$ cat config.mk
export PLATFORM = asap7
export DESIGN_NAME = icache_refill
export DESIGN_NICKNAME = d
export VERILOG_FILES = /design/src/rtl/icache_refill_pkg.sv /design/src/rtl/icache_line_buffer.sv /design/src/rtl/icache_refill.sv
export SDC_FILE = /design/constraint.sdc
export NUM_CORES = 1
export LEC_CHECK = 0
export ABC_AREA = 1
export BUFFER_PORTS_ARGS = -buffer_cell BUFx4_ASAP7_75t_R
export CORE_MARGIN = 1
export CORE_UTILIZATION = 35
export CORNER = BC
export CTS_BUF_LIST = BUFx8_ASAP7_75t_R
export DETAILED_ROUTE_END_ITERATION = 6
export MAX_ROUTING_LAYER = M5
export PLACE_DENSITY = 0.55
export RECOVER_POWER = 100
export SLEW_MARGIN = 5
export SYNTH_ARGS = -nofsm -noshare
export SYNTH_HDL_FRONTEND = slang
export SYNTH_SLANG_ARGS = --single-unit
$ cat constraint.sdc
# times in ps, capacitances in fF
create_clock -name clk -period 510 [get_ports clk]
set_input_delay 51 -clock clk [delete_from_list [all_inputs] [get_ports clk]]
set_output_delay 51 -clock clk [all_outputs]
set_load 2 [all_outputs]
$ cat src/rtl/icache_refill_pkg.sv
// Shared types and constants for the instruction-cache miss-refill controller.
package icache_refill_pkg;

    localparam int ICACHE_INDEX_W = 8;
    localparam int ICACHE_TAG_W   = 20;
    localparam int ICACHE_WORD_W  = 32;
    localparam int ICACHE_WORDS   = 4;
    localparam int ICACHE_LINE_W  = ICACHE_WORD_W * ICACHE_WORDS;

    localparam logic ENABLE  = 1'b1;
    localparam logic DISABLE = 1'b0;

    typedef enum logic [1:0] {
        IDLE = 2'd0,
        REQ  = 2'd1,
        FILL = 2'd2,
        DONE = 2'd3
    } refill_state_e;

endpackage

$ cat src/rtl/icache_line_buffer.sv
// Word-indexed line assembly register; word n lands in bits [32n+31:32n].
module icache_line_buffer
    import icache_refill_pkg::*;
#(
    parameter int WORDS  = ICACHE_WORDS,
    parameter int WORD_W = ICACHE_WORD_W
) (
    input  logic                       clk,
    input  logic                       rst,
    input  logic                       we,
    input  logic [$clog2(WORDS)-1:0]   idx,
    input  logic [WORD_W-1:0]          wdata,
    output logic [WORDS*WORD_W-1:0]    line
);

    logic [WORDS-1:0][WORD_W-1:0] words_q;

    always_ff @(posedge clk) begin
        if (!rst) begin
            words_q <= '0;
        end else if (we) begin
            words_q[idx] <= wdata;
        end
    end

    assign line = words_q;

endmodule

$ cat src/rtl/icache_refill.sv
// Instruction-cache miss refill: fetches a 4-word line over a req/ack bus
// and writes it, with tag and valid, into the cache arrays.
//
// state | meaning
// IDLE  | waiting for a miss; counter cleared
// REQ   | requesting word cnt_q, holding bus_addr until ack
// FILL  | one-cycle array write of the assembled line
// DONE  | one-cycle completion pulse
module icache_refill
    import icache_refill_pkg::*;
#(
    parameter int WORDS_PER_LINE = ICACHE_WORDS,
    parameter int INDEX_W        = ICACHE_INDEX_W,
    parameter int TAG_W          = ICACHE_TAG_W
) (
    input  logic                                            clk,
    input  logic                                            rst,
    input  logic                                            miss_req,
    input  logic [TAG_W+INDEX_W-1:0]                        miss_addr,
    input  logic                                            flush,
    output logic                                            bus_req,
    output logic [TAG_W+INDEX_W+$clog2(WORDS_PER_LINE)-1:0] bus_addr,
    input  logic                                            bus_ack,
    input  logic [ICACHE_WORD_W-1:0]                        bus_rd_data,
    output logic                                            fill_we,
    output logic [INDEX_W-1:0]                              fill_index,
    output logic [TAG_W-1:0]                                fill_tag,
    output logic [ICACHE_WORD_W*WORDS_PER_LINE-1:0]         fill_data,
    output logic                                            fill_valid,
    output logic                                            refill_busy,
    output logic                                            refill_done
);

    localparam int ADDR_W = TAG_W + INDEX_W;
    localparam int CNT_W  = $clog2(WORDS_PER_LINE);
    localparam logic [CNT_W-1:0] CNT_LAST = CNT_W'(WORDS_PER_LINE - 1);

    refill_state_e     state_q;
    logic [CNT_W-1:0]  cnt_q;
    logic [ADDR_W-1:0] addr_q;
    logic              bus_req_q;
    logic              fill_we_q;
    logic              done_q;
    logic              word_we;

    // flush wins over a coincident ack, so the word is not captured either
    assign word_we = (state_q == REQ) && bus_ack && !flush;

    always_ff @(posedge clk) begin
        if (!rst) begin
            state_q   <= IDLE;
            cnt_q     <= '0;
            addr_q    <= '0;
            bus_req_q <= DISABLE;
            fill_we_q <= DISABLE;
            done_q    <= DISABLE;
        end else begin
            fill_we_q <= DISABLE;
            done_q    <= DISABLE;
            case (state_q)
                IDLE: begin
                    cnt_q <= '0;
                    if (miss_req && !flush) begin
                        addr_q    <= miss_addr;
                        bus_req_q <= ENABLE;
                        state_q   <= REQ;
                    end
                end
                REQ: begin
                    if (flush) begin
                        cnt_q     <= '0;
                        bus_req_q <= DISABLE;
                        state_q   <= IDLE;
                    end else if (bus_ack) begin
                        if (cnt_q == CNT_LAST) begin
                            cnt_q     <= '0;
                            bus_req_q <= DISABLE;
                            fill_we_q <= ENABLE;
                            state_q   <= FILL;
                        end else begin
                            cnt_q <= cnt_q + CNT_W'(1);
                        end
                    end
                end
                FILL: begin
                    done_q  <= ENABLE;
                    state_q <= DONE;
                end
                DONE: begin
                    cnt_q   <= '0;
                    state_q <= IDLE;
                end
                default: state_q <= IDLE;
            endcase
        end
    end

    icache_line_buffer #(
        .WORDS  (WORDS_PER_LINE),
        .WORD_W (ICACHE_WORD_W)
    ) u_line_buffer (
        .clk   (clk),
        .rst   (rst),
        .we    (word_we),
        .idx   (cnt_q),
        .wdata (bus_rd_data),
        .line  (fill_data)
    );

    assign bus_req     = bus_req_q;
    assign bus_addr    = {addr_q, cnt_q};
    assign fill_we     = fill_we_q;
    assign fill_valid  = fill_we_q;
    assign fill_index  = addr_q[INDEX_W-1:0];
    assign fill_tag    = addr_q[ADDR_W-1:INDEX_W];
    assign refill_busy = (state_q != IDLE);
    assign refill_done = done_q;

endmodule

==> results_dict.tcl, run 1 <==
set metrics [dict create \
    synthTopCellsByCount "DFFHQNx1 (163), INVx1 (162), AOI21x1 (160)" \
    cts_buffer_depth 2 \
    reg2reg_to "u_line_buffer.line[48]" \
    worst_path_dominant_cell_family "buffers and inverters" \
    yosysTopAreaCellShare_pct 36.1 \
    p_seq_share_pct 49.3 \
    grt_pass1_wl_um 4610 \
    numCtsBuffers 17 \
    grt_pass1_vias 7893 \
    wl_m2_um 1310 \
    routed_via_density 6.67 \
    post-place-ws_ps 185 \
    p_per_area_nw_per_um2 6680 \
    violations "max-capacitance violations" \
    layout_setup_ws_ps 106 \
    worst-path-max-fanout 51 \
    worst_ir_drop_vdd_mv 2.23 \
    holdBufCountCts 0 \
    skew_ps 3.21 \
    drt_iter0_drc 174 \
    setup_violations 0 \
    cts_tree "done" \
    p_leak_nw 97.5 \
    synth.most_common_cell "DFFHQNx1" \
    comb_power_share_pct 12.8 \
    overflow 0 \
    die_area_sq_um 458 \
    yosysSeqAreaShare_pct 36.1 \
    synthDistinctLibCells 25 \
    netlist_area_sq_um 132 \
    async_reset_ff_share_pct 0 \
    switching_share_pct 27.2 \
    ctsRootBufferMaster "BUFx8" \
    initial_core_util_pct 35.5 \
    crit_arrival_ps 449 \
    hold_violations 0 \
    criticalPathCategory "reg -> reg" \
    rsz0062_at_grt "no" \
    pin_count 256 \
    fmax_ghz 2.47 \
    period_needed_ps 404 \
    ff2ff_path_depth 7 \
    status "finished with violations" \
    ys.flop_type "DFFHQNx1" \
    vias 8316 \
    hp-class "in -> reg" \
    reg2reg_from "state_q[0]" \
    postCtsSetupBuffers 0 \
    hold-path-endpoint "addr_q[26]" \
    hp-start "miss_addr[26]" \
    switchingPower_mw 0.276 \
    core_area_sq_um 371 \
    fp.dieW_um 21.4 \
    fin_nets 1156 \
    clkSlewWorstSetupHoldPaths_ps 15 \
    synth_top_cell_by_area "DFFHQNx1" \
    cp_slowest_cell "NOR3x1" \
    routed_wl_um 3070 \
    slew_violations 0 \
    tns_ps 0 \
    clk_latency_ps 50 \
    syn_inst 948 \
    startpoint_type "flip-flop" \
    r2r_setup_slack_ps 106 \
    grt_start_max_net_pins 101 \
    drt-wirelength-per-cell_um 2.47 \
    diodes 0 \
    critPathMaxStageDelay_ps 75 \
    top_layer_used "M5" \
    track_usage_pct 10.6 \
    cts_resized 0 \
    io_buffer_count 255 \
    dr.pass1.iters 3 \
    gp_congestion 0.582 \
    critPathBufInv 3 \
    hpwlAfterDp_um 2070 \
    htree_levels 4 \
    yosys_warnings 1 \
    areaGrowthSynthToFinish_pct 15.2 \
    syn_avg_cell_area_sq_um 0.139 \
    finalCritPeriodShare_pct 79.2 \
    route.detailed.drc 0 \
    syn_nets 1013 \
    clkPwrFrac_pct 37.9 \
    hold_depth 2 \
    maxCapViolations 1 \
    worstPathRequired_ps 554 \
    ys_seq_elements 163 \
    ant_nets 0 \
    route.m3.wl_um 1380 \
    synthTopCellsByArea "DFFHQNx1 (36%), NAND3x1 (16%), AOI21x1 (14%)" \
    cts_sinks 163 \
    crit_chain "INVx1 > NAND2x2 > NOR3x1 > BUFx6f > BUFx3 > NAND3x1 > AOI21x1" \
    wl_m4_um 275 \
    end_kind "flip-flop" \
    tightest_slew_ps 317 \
    slew_headroom_pct 1.00 \
    die_y_um 21.4 \
    drive_gt1_share_pct 31.0 \
    power_report.internal_total_mw 0.738 \
    rows 71 \
]
cell families (layout without fill, tap and decap cells):
logic type	count (synthesis)	in the layout	synth area share, %
DFF	163	163	36.1
and+or+nand+nor	148	148	17.7
buffers and inverters	313	469	17.8
AOI/OAI and AO/OA	324	324	28.4
routing by layer:
layer  global-route usage (%)  vias to the layer above
M7                          -                        -
M6                          -                        0
M5                       2.23                        0
M4                       4.23                      137
M3                       14.8                      379
M2                       19.0                     4512
M1                          -                     3288
layout make-up:
type / count / area, sq um
fill: 1808 / 219
tap: 142 / 4.14
inverter: 172 / 7.73
timing repair buffer: 265 / 27.4
clock inverter: 12 / 0.977
sequential: 163 / 47.5
multi-input combinational: 472 / 60.3
clock buffer: 20 / 3.50
state kept, by name, summed over array words and instances (netlist names):
register and flops:
fill_valid 1, bus_req 1, addr_q 28, state_q 2, refill_done 1, cnt_q 2
u_line_buffer.line 128
cell usage in the layout, fill, tap and decap left out:
cell,count
BUFx4,255
INVx1,165
DFFHQNx1,163
AOI21x1,160
OAI21x1,132
NAND3x1,130
OA21x2,29
BUFx8,20
INVx3,8
NOR2x2,4
INVx2,4
INVx4,4
BUFx2,4
NOR3x1,3
NOR2x1,3
NAND2x2,2
INVx5,2
OR2x2,2
AND3x1,2
AO21x1,2
BUFx16f,2
BUFx6f,2
BUFx3,2
AND2x2,1
NAND2x1,1
OAI22x1,1
INVx6,1
worst max path at each step:
stage               startpoint                     end  slack [ps]  cells after the start
finish              state_q[0]  u_line_buffer.line[48]         106                      7
global route        state_q[0]  u_line_buffer.line[16]          95                      7
CTS                   cnt_q[1]  u_line_buffer.line[60]         186                      5
detailed placement    cnt_q[1]  u_line_buffer.line[41]         185                      5
global placement      cnt_q[0]  u_line_buffer.line[41]         191                      4
floorplan           state_q[0]  u_line_buffer.line[68]         339                      7
power by group through the flow:
stage                     clock (mW)  combinational, mW  sequential (mW)
final                          0.384              0.129            0.500
after floorplan                    0              0.102            0.515
after CTS                      0.394              0.131            0.500
after detailed placement           0              0.131            0.516
after global placement             0              0.131            0.516
after global routing           0.407              0.135            0.500
per-stage QoR:
step	power [mW]	area [sq um]	instances	hold WS [ps]	util, %
finish	1.01	152	1246	19.6	40.9
global route	1.04	152	1246	15.5	40.9
CTS	1.02	151	1243	16.4	40.8
detailed placement	0.647	147	1211	43.4	39.6
global placement	0.647	147	1211	43.1	39.6
floorplan	0.617	132	948	46.3	-
(Power assumes the default switching activity.)
==> inputs of run 2 (changes only) <==
--- a/config.mk
+++ b/config.mk
@@ -5,7 +5,7 @@
 export SDC_FILE = /design/constraint.sdc
 export NUM_CORES = 1
 export LEC_CHECK = 0
-export ABC_AREA = 1
+export ABC_AREA = 0
 export BUFFER_PORTS_ARGS = -buffer_cell BUFx4_ASAP7_75t_R
 export CORE_MARGIN = 1
 export CORE_UTILIZATION = 35
@@ -13,7 +13,7 @@
 export CTS_BUF_LIST = BUFx8_ASAP7_75t_R
 export DETAILED_ROUTE_END_ITERATION = 6
 export MAX_ROUTING_LAYER = M5
-export PLACE_DENSITY = 0.55
+export PLACE_DENSITY = 0.57
 export RECOVER_POWER = 100
 export SLEW_MARGIN = 5
 export SYNTH_ARGS = -nofsm -noshare
==> constraint.sdc (replaced) <==
# times in ps, capacitances in fF
create_clock -name clk -period 420 [get_ports clk]
set_input_delay 42 -clock clk [delete_from_list [all_inputs] [get_ports clk]]
set_output_delay 42 -clock clk [all_outputs]
set_load 2 [all_outputs]
==> results_dict.tcl, run 2 <==
set metrics [dict create \
    status "finished with violations" \
    violations "max-capacitance violations, max-slew violations" \
    grt_start_max_net_pins 163 \
    cts_resized 0 \
    yosys_warnings 1 \
    initial_core_util_pct 35.6 \
    htree_levels 4 \
    hold_violations 0 \
    track_usage_pct 10.8 \
    syn_nets 825 \
    overflow 0 \
    drt-wirelength-per-cell_um 2.25 \
    cts_tree "done" \
    route.detailed.drc 0 \
    synthTopCellsByCount "INVx1 (167), DFFHQNx1 (163), OA211x2 (158)" \
    clkSlewWorstSetupHoldPaths_ps 17 \
    final_cell_mix "BUFx4 (254), INVx1 (167), DFFHQNx1 (163)" \
    tightest_slew_ps 402 \
    yosysSeqAreaShare_pct 48.9 \
    synth.most_common_cell "INVx1" \
    yosysTopAreaCellShare_pct 48.9 \
    ys.flop_type "DFFHQNx1" \
    cts_buffer_depth 2 \
    crit_arrival_ps 349 \
    setup_violations 0 \
    async_reset_ff_share_pct 0 \
    hold_slack_ps 16.0 \
    wl_m4_um 271 \
    grt_pass1_wl_um 3640 \
    startpoint_type "flip-flop" \
    hpwlAfterDp_um 1620 \
    total_power_mw 1.29 \
    synthTopCellsByArea "DFFHQNx1 (49%), OA211x2 (19%), NAND2x1 (8.6%)" \
    netlist_area_sq_um 97.1 \
    dp.cells 1052 \
    drt_iter0_drc 140 \
    areaGrowthSynthToFinish_pct 29.0 \
    route.m3.wl_um 1060 \
    end_kind "flip-flop" \
    synthDistinctLibCells 22 \
    grt_pass1_vias 6537 \
    ys_seq_elements 163 \
    skew_ps 4.05 \
    slew_violations 163 \
    largest_reg_flops 128 \
    fmax_ghz 3.22 \
    rows 61 \
    die_y_um 18.7 \
    cts_sinks 163 \
    postCtsSetupBuffers 0 \
    routed_wl_um 2440 \
    period_needed_ps 310 \
    p_leak_nw 85.9 \
    synth_top_cell_by_area "DFFHQNx1" \
    tns_ps 0 \
    worstPathRequired_ps 458 \
    rsz0062_at_grt "no" \
    holdBufCountCts 0 \
    gp_congestion 0.558 \
    criticalPathCategory "reg -> reg" \
    core_area_sq_um 273 \
    worst_ir_drop_vdd_mv 3.87 \
    final_cells 1084 \
    fp.dieW_um 18.7 \
    diodes 0 \
    syn_avg_cell_area_sq_um 0.128 \
    routed_via_density 6.63 \
    syn_inst 760 \
    hp-class "in -> reg" \
    ant_nets 0 \
    p_per_area_nw_per_um2 10300 \
    worst-path-max-fanout 32 \
    mostFrequentLayoutCell "BUFx4" \
    slew_headroom_pct -25.5 \
    maxCapViolations 1 \
    io_buffer_count 255 \
    dr.pass1.iters 4 \
    vias 7183 \
    clk_latency_ps 49 \
    finalCritPeriodShare_pct 73.9 \
    die_area_sq_um 348 \
    ctsRootBufferMaster "BUFx8" \
    design_area_sq_um 125 \
    fin_nets 1014 \
    wl_m2_um 1010 \
    numCtsBuffers 17 \
    pin_count 256 \
    drive_gt1_share_pct 47.8 \
    place_area_sq_um 120 \
]
==> run 2: per-stage QoR <==
stage               utilization [%]  setup WS, ps
floorplan                         -           230
detailed placement             44.0           151
CTS                            46.0           154
global placement               44.0           152
global route                   45.9          98.4
finish                         45.9           110
==> run 2: path summary, 6_finish.rpt <==
path / start / end / slack, ps / cells after the start
setup / recovery: state_q[0] / u_line_buffer.line[51] / 110 / 4
hold / removal: miss_addr[21] / addr_q[21] / 16 / 2
setup reg to reg: state_q[0] / u_line_buffer.line[51] / 110 / 4
hold reg to reg: state_q[0] / refill_done / 52 / 1
==> run 2: worst max-delay path, cell delays in order (launching register included) <==
cell      delay, ps
DFFHQNx1         56
NAND2x1          21
AND4x1           58
NAND2x1         111
OA211x2          39
==> run 2: final cells by class <==
type                            count  area (sq um)
Clock buffer                       17          2.97
Inverter                          167          7.30
Tap cell                          122          3.56
Sequential cell                   163          47.5
Clock inverter                     15          2.54
Multi-Input combinational cell    342          35.1
Fill cell                        1405           148
Timing Repair Buffer              258          26.3
==> run 2: logic make-up (layout without fill, tap and decap cells) <==
| group | Yosys count | after routing | synth area share, % |
|---|---|---|---|
| compound gates | 229 | 229 | 25.7 |
| xor+xnor | 1 | 1 | 0.165 |
| buf+inv | 255 | 457 | 14.8 |
| flops | 163 | 163 | 48.9 |
| simple gates | 112 | 112 | 10.3 |
==> run 2: metal layers <==
layer / vias to the layer above / share of wire, % / track usage (%)
M1: 2817 / - / -
M2: 3802 / 42 / 19.2
M3: 449 / 43 / 15.1
M4: 115 / 11 / 4.59
M5: 0 / 3.9 / 2.19
M6: 0 / 0 / -
M7: - / 0 / -
==> run 2: power by group <==
| group | internal (mW) | switching (mW) |
|---|---|---|
| registers | 0.614 | 0.0142 |
| logic | 0.100 | 0.0824 |
| clock network | 0.215 | 0.269 |
==> inputs of run 3 (changes only) <==
--- a/config.mk
+++ b/config.mk
@@ -13,7 +13,7 @@
 export CTS_BUF_LIST = BUFx8_ASAP7_75t_R
 export DETAILED_ROUTE_END_ITERATION = 6
 export MAX_ROUTING_LAYER = M5
-export PLACE_DENSITY = 0.57
+export PLACE_DENSITY = 0.59
 export RECOVER_POWER = 100
 export SLEW_MARGIN = 5
 export SYNTH_ARGS = -nofsm -noshare
==> constraint.sdc (replaced) <==
# times in ps, capacitances in fF
create_clock -name clk -period 258 [get_ports clk]
set_input_delay 25.8 -clock clk [delete_from_list [all_inputs] [get_ports clk]]
set_output_delay 25.8 -clock clk [all_outputs]
set_load 2 [all_outputs]
==> results_dict.tcl, run 3 (synthesized netlist as in run 2, its figures left out) <==
set metrics [dict create \
    die_y_um 18.7 \
    nFillCells 1403 \
    dr.pass1.iters 4 \
    tightest_slew_ps 234 \
    cp_slowest_cell "DFFHQNx1" \
    diodes 0 \
    grt_start_max_net_pins 109 \
    p_leak_nw 88.2 \
    critPathMaxStageDelay_ps 55 \
    drive_gt1_share_pct 49.6 \
    routed_via_density 6.57 \
    status "complete, no violations" \
    cts_resized 0 \
    ant_nets 0 \
    cts_tree "done" \
    pin_count 256 \
    core_area_sq_um 273 \
    p_per_area_nw_per_um2 16400 \
    critPathBufInv 1 \
    numCtsBuffers 17 \
    maxCapViolations 0 \
    crit_chain "NAND2x1 > AND4x1 > BUFx2 > AO21x1 > OA211x2" \
    worst-path-max-fanout 24 \
    end_kind "flip-flop" \
    clkSlewWorstSetupHoldPaths_ps 14 \
    crit_arrival_ps 271 \
    fmax_ghz 4.33 \
    die_area_sq_um 348 \
    cts_sinks 163 \
    track_usage_pct 10.9 \
    htree_levels 4 \
    design_area_sq_um 128 \
    skew_ps 3.41 \
    place_area_sq_um 121 \
    gp_congestion 0.570 \
    fin_nets 1047 \
    startpoint_type "flip-flop" \
    rows 61 \
    slew_violations 0 \
    finalCritPeriodShare_pct 89.5 \
    slew_headroom_pct 27.0 \
    grt_pass1_wl_um 3670 \
    drt-wirelength-per-cell_um 2.19 \
    hold_violations 0 \
    holdBufCountCts 8 \
    areaGrowthSynthToFinish_pct 31.3 \
    route.detailed.drc 0 \
    worst_ir_drop_vdd_mv 5.47 \
    ctsRootBufferMaster "BUFx8" \
    routed_wl_um 2440 \
    multiInputGateArea_sq_um 35.2 \
    cts_buffer_depth 2 \
    hp-class "in -> reg" \
    worstPathRequired_ps 298 \
    io_buffer_count 255 \
    vias 7339 \
    hpwlAfterDp_um 1690 \
    fp.dieW_um 18.7 \
    drt_iter0_drc 154 \
    largest_reg_flops 128 \
    period_needed_ps 231 \
    tns_ps 0 \
    criticalPathCategory "reg -> reg" \
    postCtsSetupBuffers 0 \
    mostFrequentLayoutCell "BUFx4" \
    clk_latency_ps 49 \
    overflow 0 \
    regArea_sq_um 47.5 \
    rsz0062_at_grt "no" \
    setup_violations 0 \
    initial_core_util_pct 35.6 \
    grt_pass1_vias 6778 \
    final_cell_mix "BUFx4 (255), INVx1 (168), DFFHQNx1 (163)" \
    worst_path_dominant_cell_family "simple AND/OR/NAND/NOR gates" \
]
-- run 3: cell types whose count changed in the layout (fill, tap and decap cells not counted), moves of 3 or more --
cell,previous run,this run
BUFx3,0,6
BUFx2,3,27
INVx4,1,4
INVx8,3,0
-- run 3: final cells by class --
| type | count | share of cell area [%] |
|---|---|---|
| sequential | 163 | 37.3 |
| multi-input combinational | 342 | 27.6 |
| timing repair buffer | 291 | 22.7 |
| inverter | 167 | 5.73 |
| tap | 122 | 2.79 |
| clock buffer | 19 | 2.61 |
| clock inverter | 13 | 1.30 |
-- run 3: worst register-to-register path: cells and delay by family, from the launching register on --
| kind | cells | stage delay, ps |
|---|---|---|
| AOI/OAI and AO/OA | 2 | 47 |
| buffers and inverters | 1 | 43 |
| DFF | 1 | 55 |
| and+or+nand+nor | 2 | 77 |
-- run 3: where the power goes --
group          internal, mW  switching [mW]  total, mW
combinational         0.166           0.137      0.302
clock                 0.367           0.402      0.770
sequential             1.00          0.0233       1.02
total                  1.53           0.563       2.10
-- run 3: final timing paths --
check / slack, ps / cells past startpoint / start / end
max: 27 / 5 / state_q[0] / u_line_buffer.line[54]
min: 2 / 2 / miss_addr[20] / addr_q[20]
max reg2reg: 27 / 5 / state_q[0] / u_line_buffer.line[54]
min reg2reg: 52 / 1 / state_q[0] / refill_done
-- run 3: per-stage QoR --
step           power [mW]  hold WS (ps)  utilization (%)  setup WS, ps  std cells
4_1_cts              2.10        0.0366             46.4          52.8       1103
2_1_floorplan        1.24          36.9                -          67.9        760
6_report             2.10          1.90             46.7          27.1       1117
5_1_grt              2.15        0.0189             46.7          21.9       1117
3_5_place_dp         1.35          53.8             44.3          49.4       1063
3_3_place_gp         1.35          53.7             44.3          50.4       1063
-- run 3: per-layer routing --
layer / track usage, % / routed length [um] / vias to the layer above / part of all wire [%]
M1: - / - / 2883 / -
M2: 20.0 / 1030 / 3856 / 42
M3: 14.4 / 1000 / 482 / 41
M4: 4.34 / 299 / 118 / 12
M5: 2.86 / 108 / 0 / 4.4
M6: - / 0 / 0 / 0
M7: - / 0 / - / 0
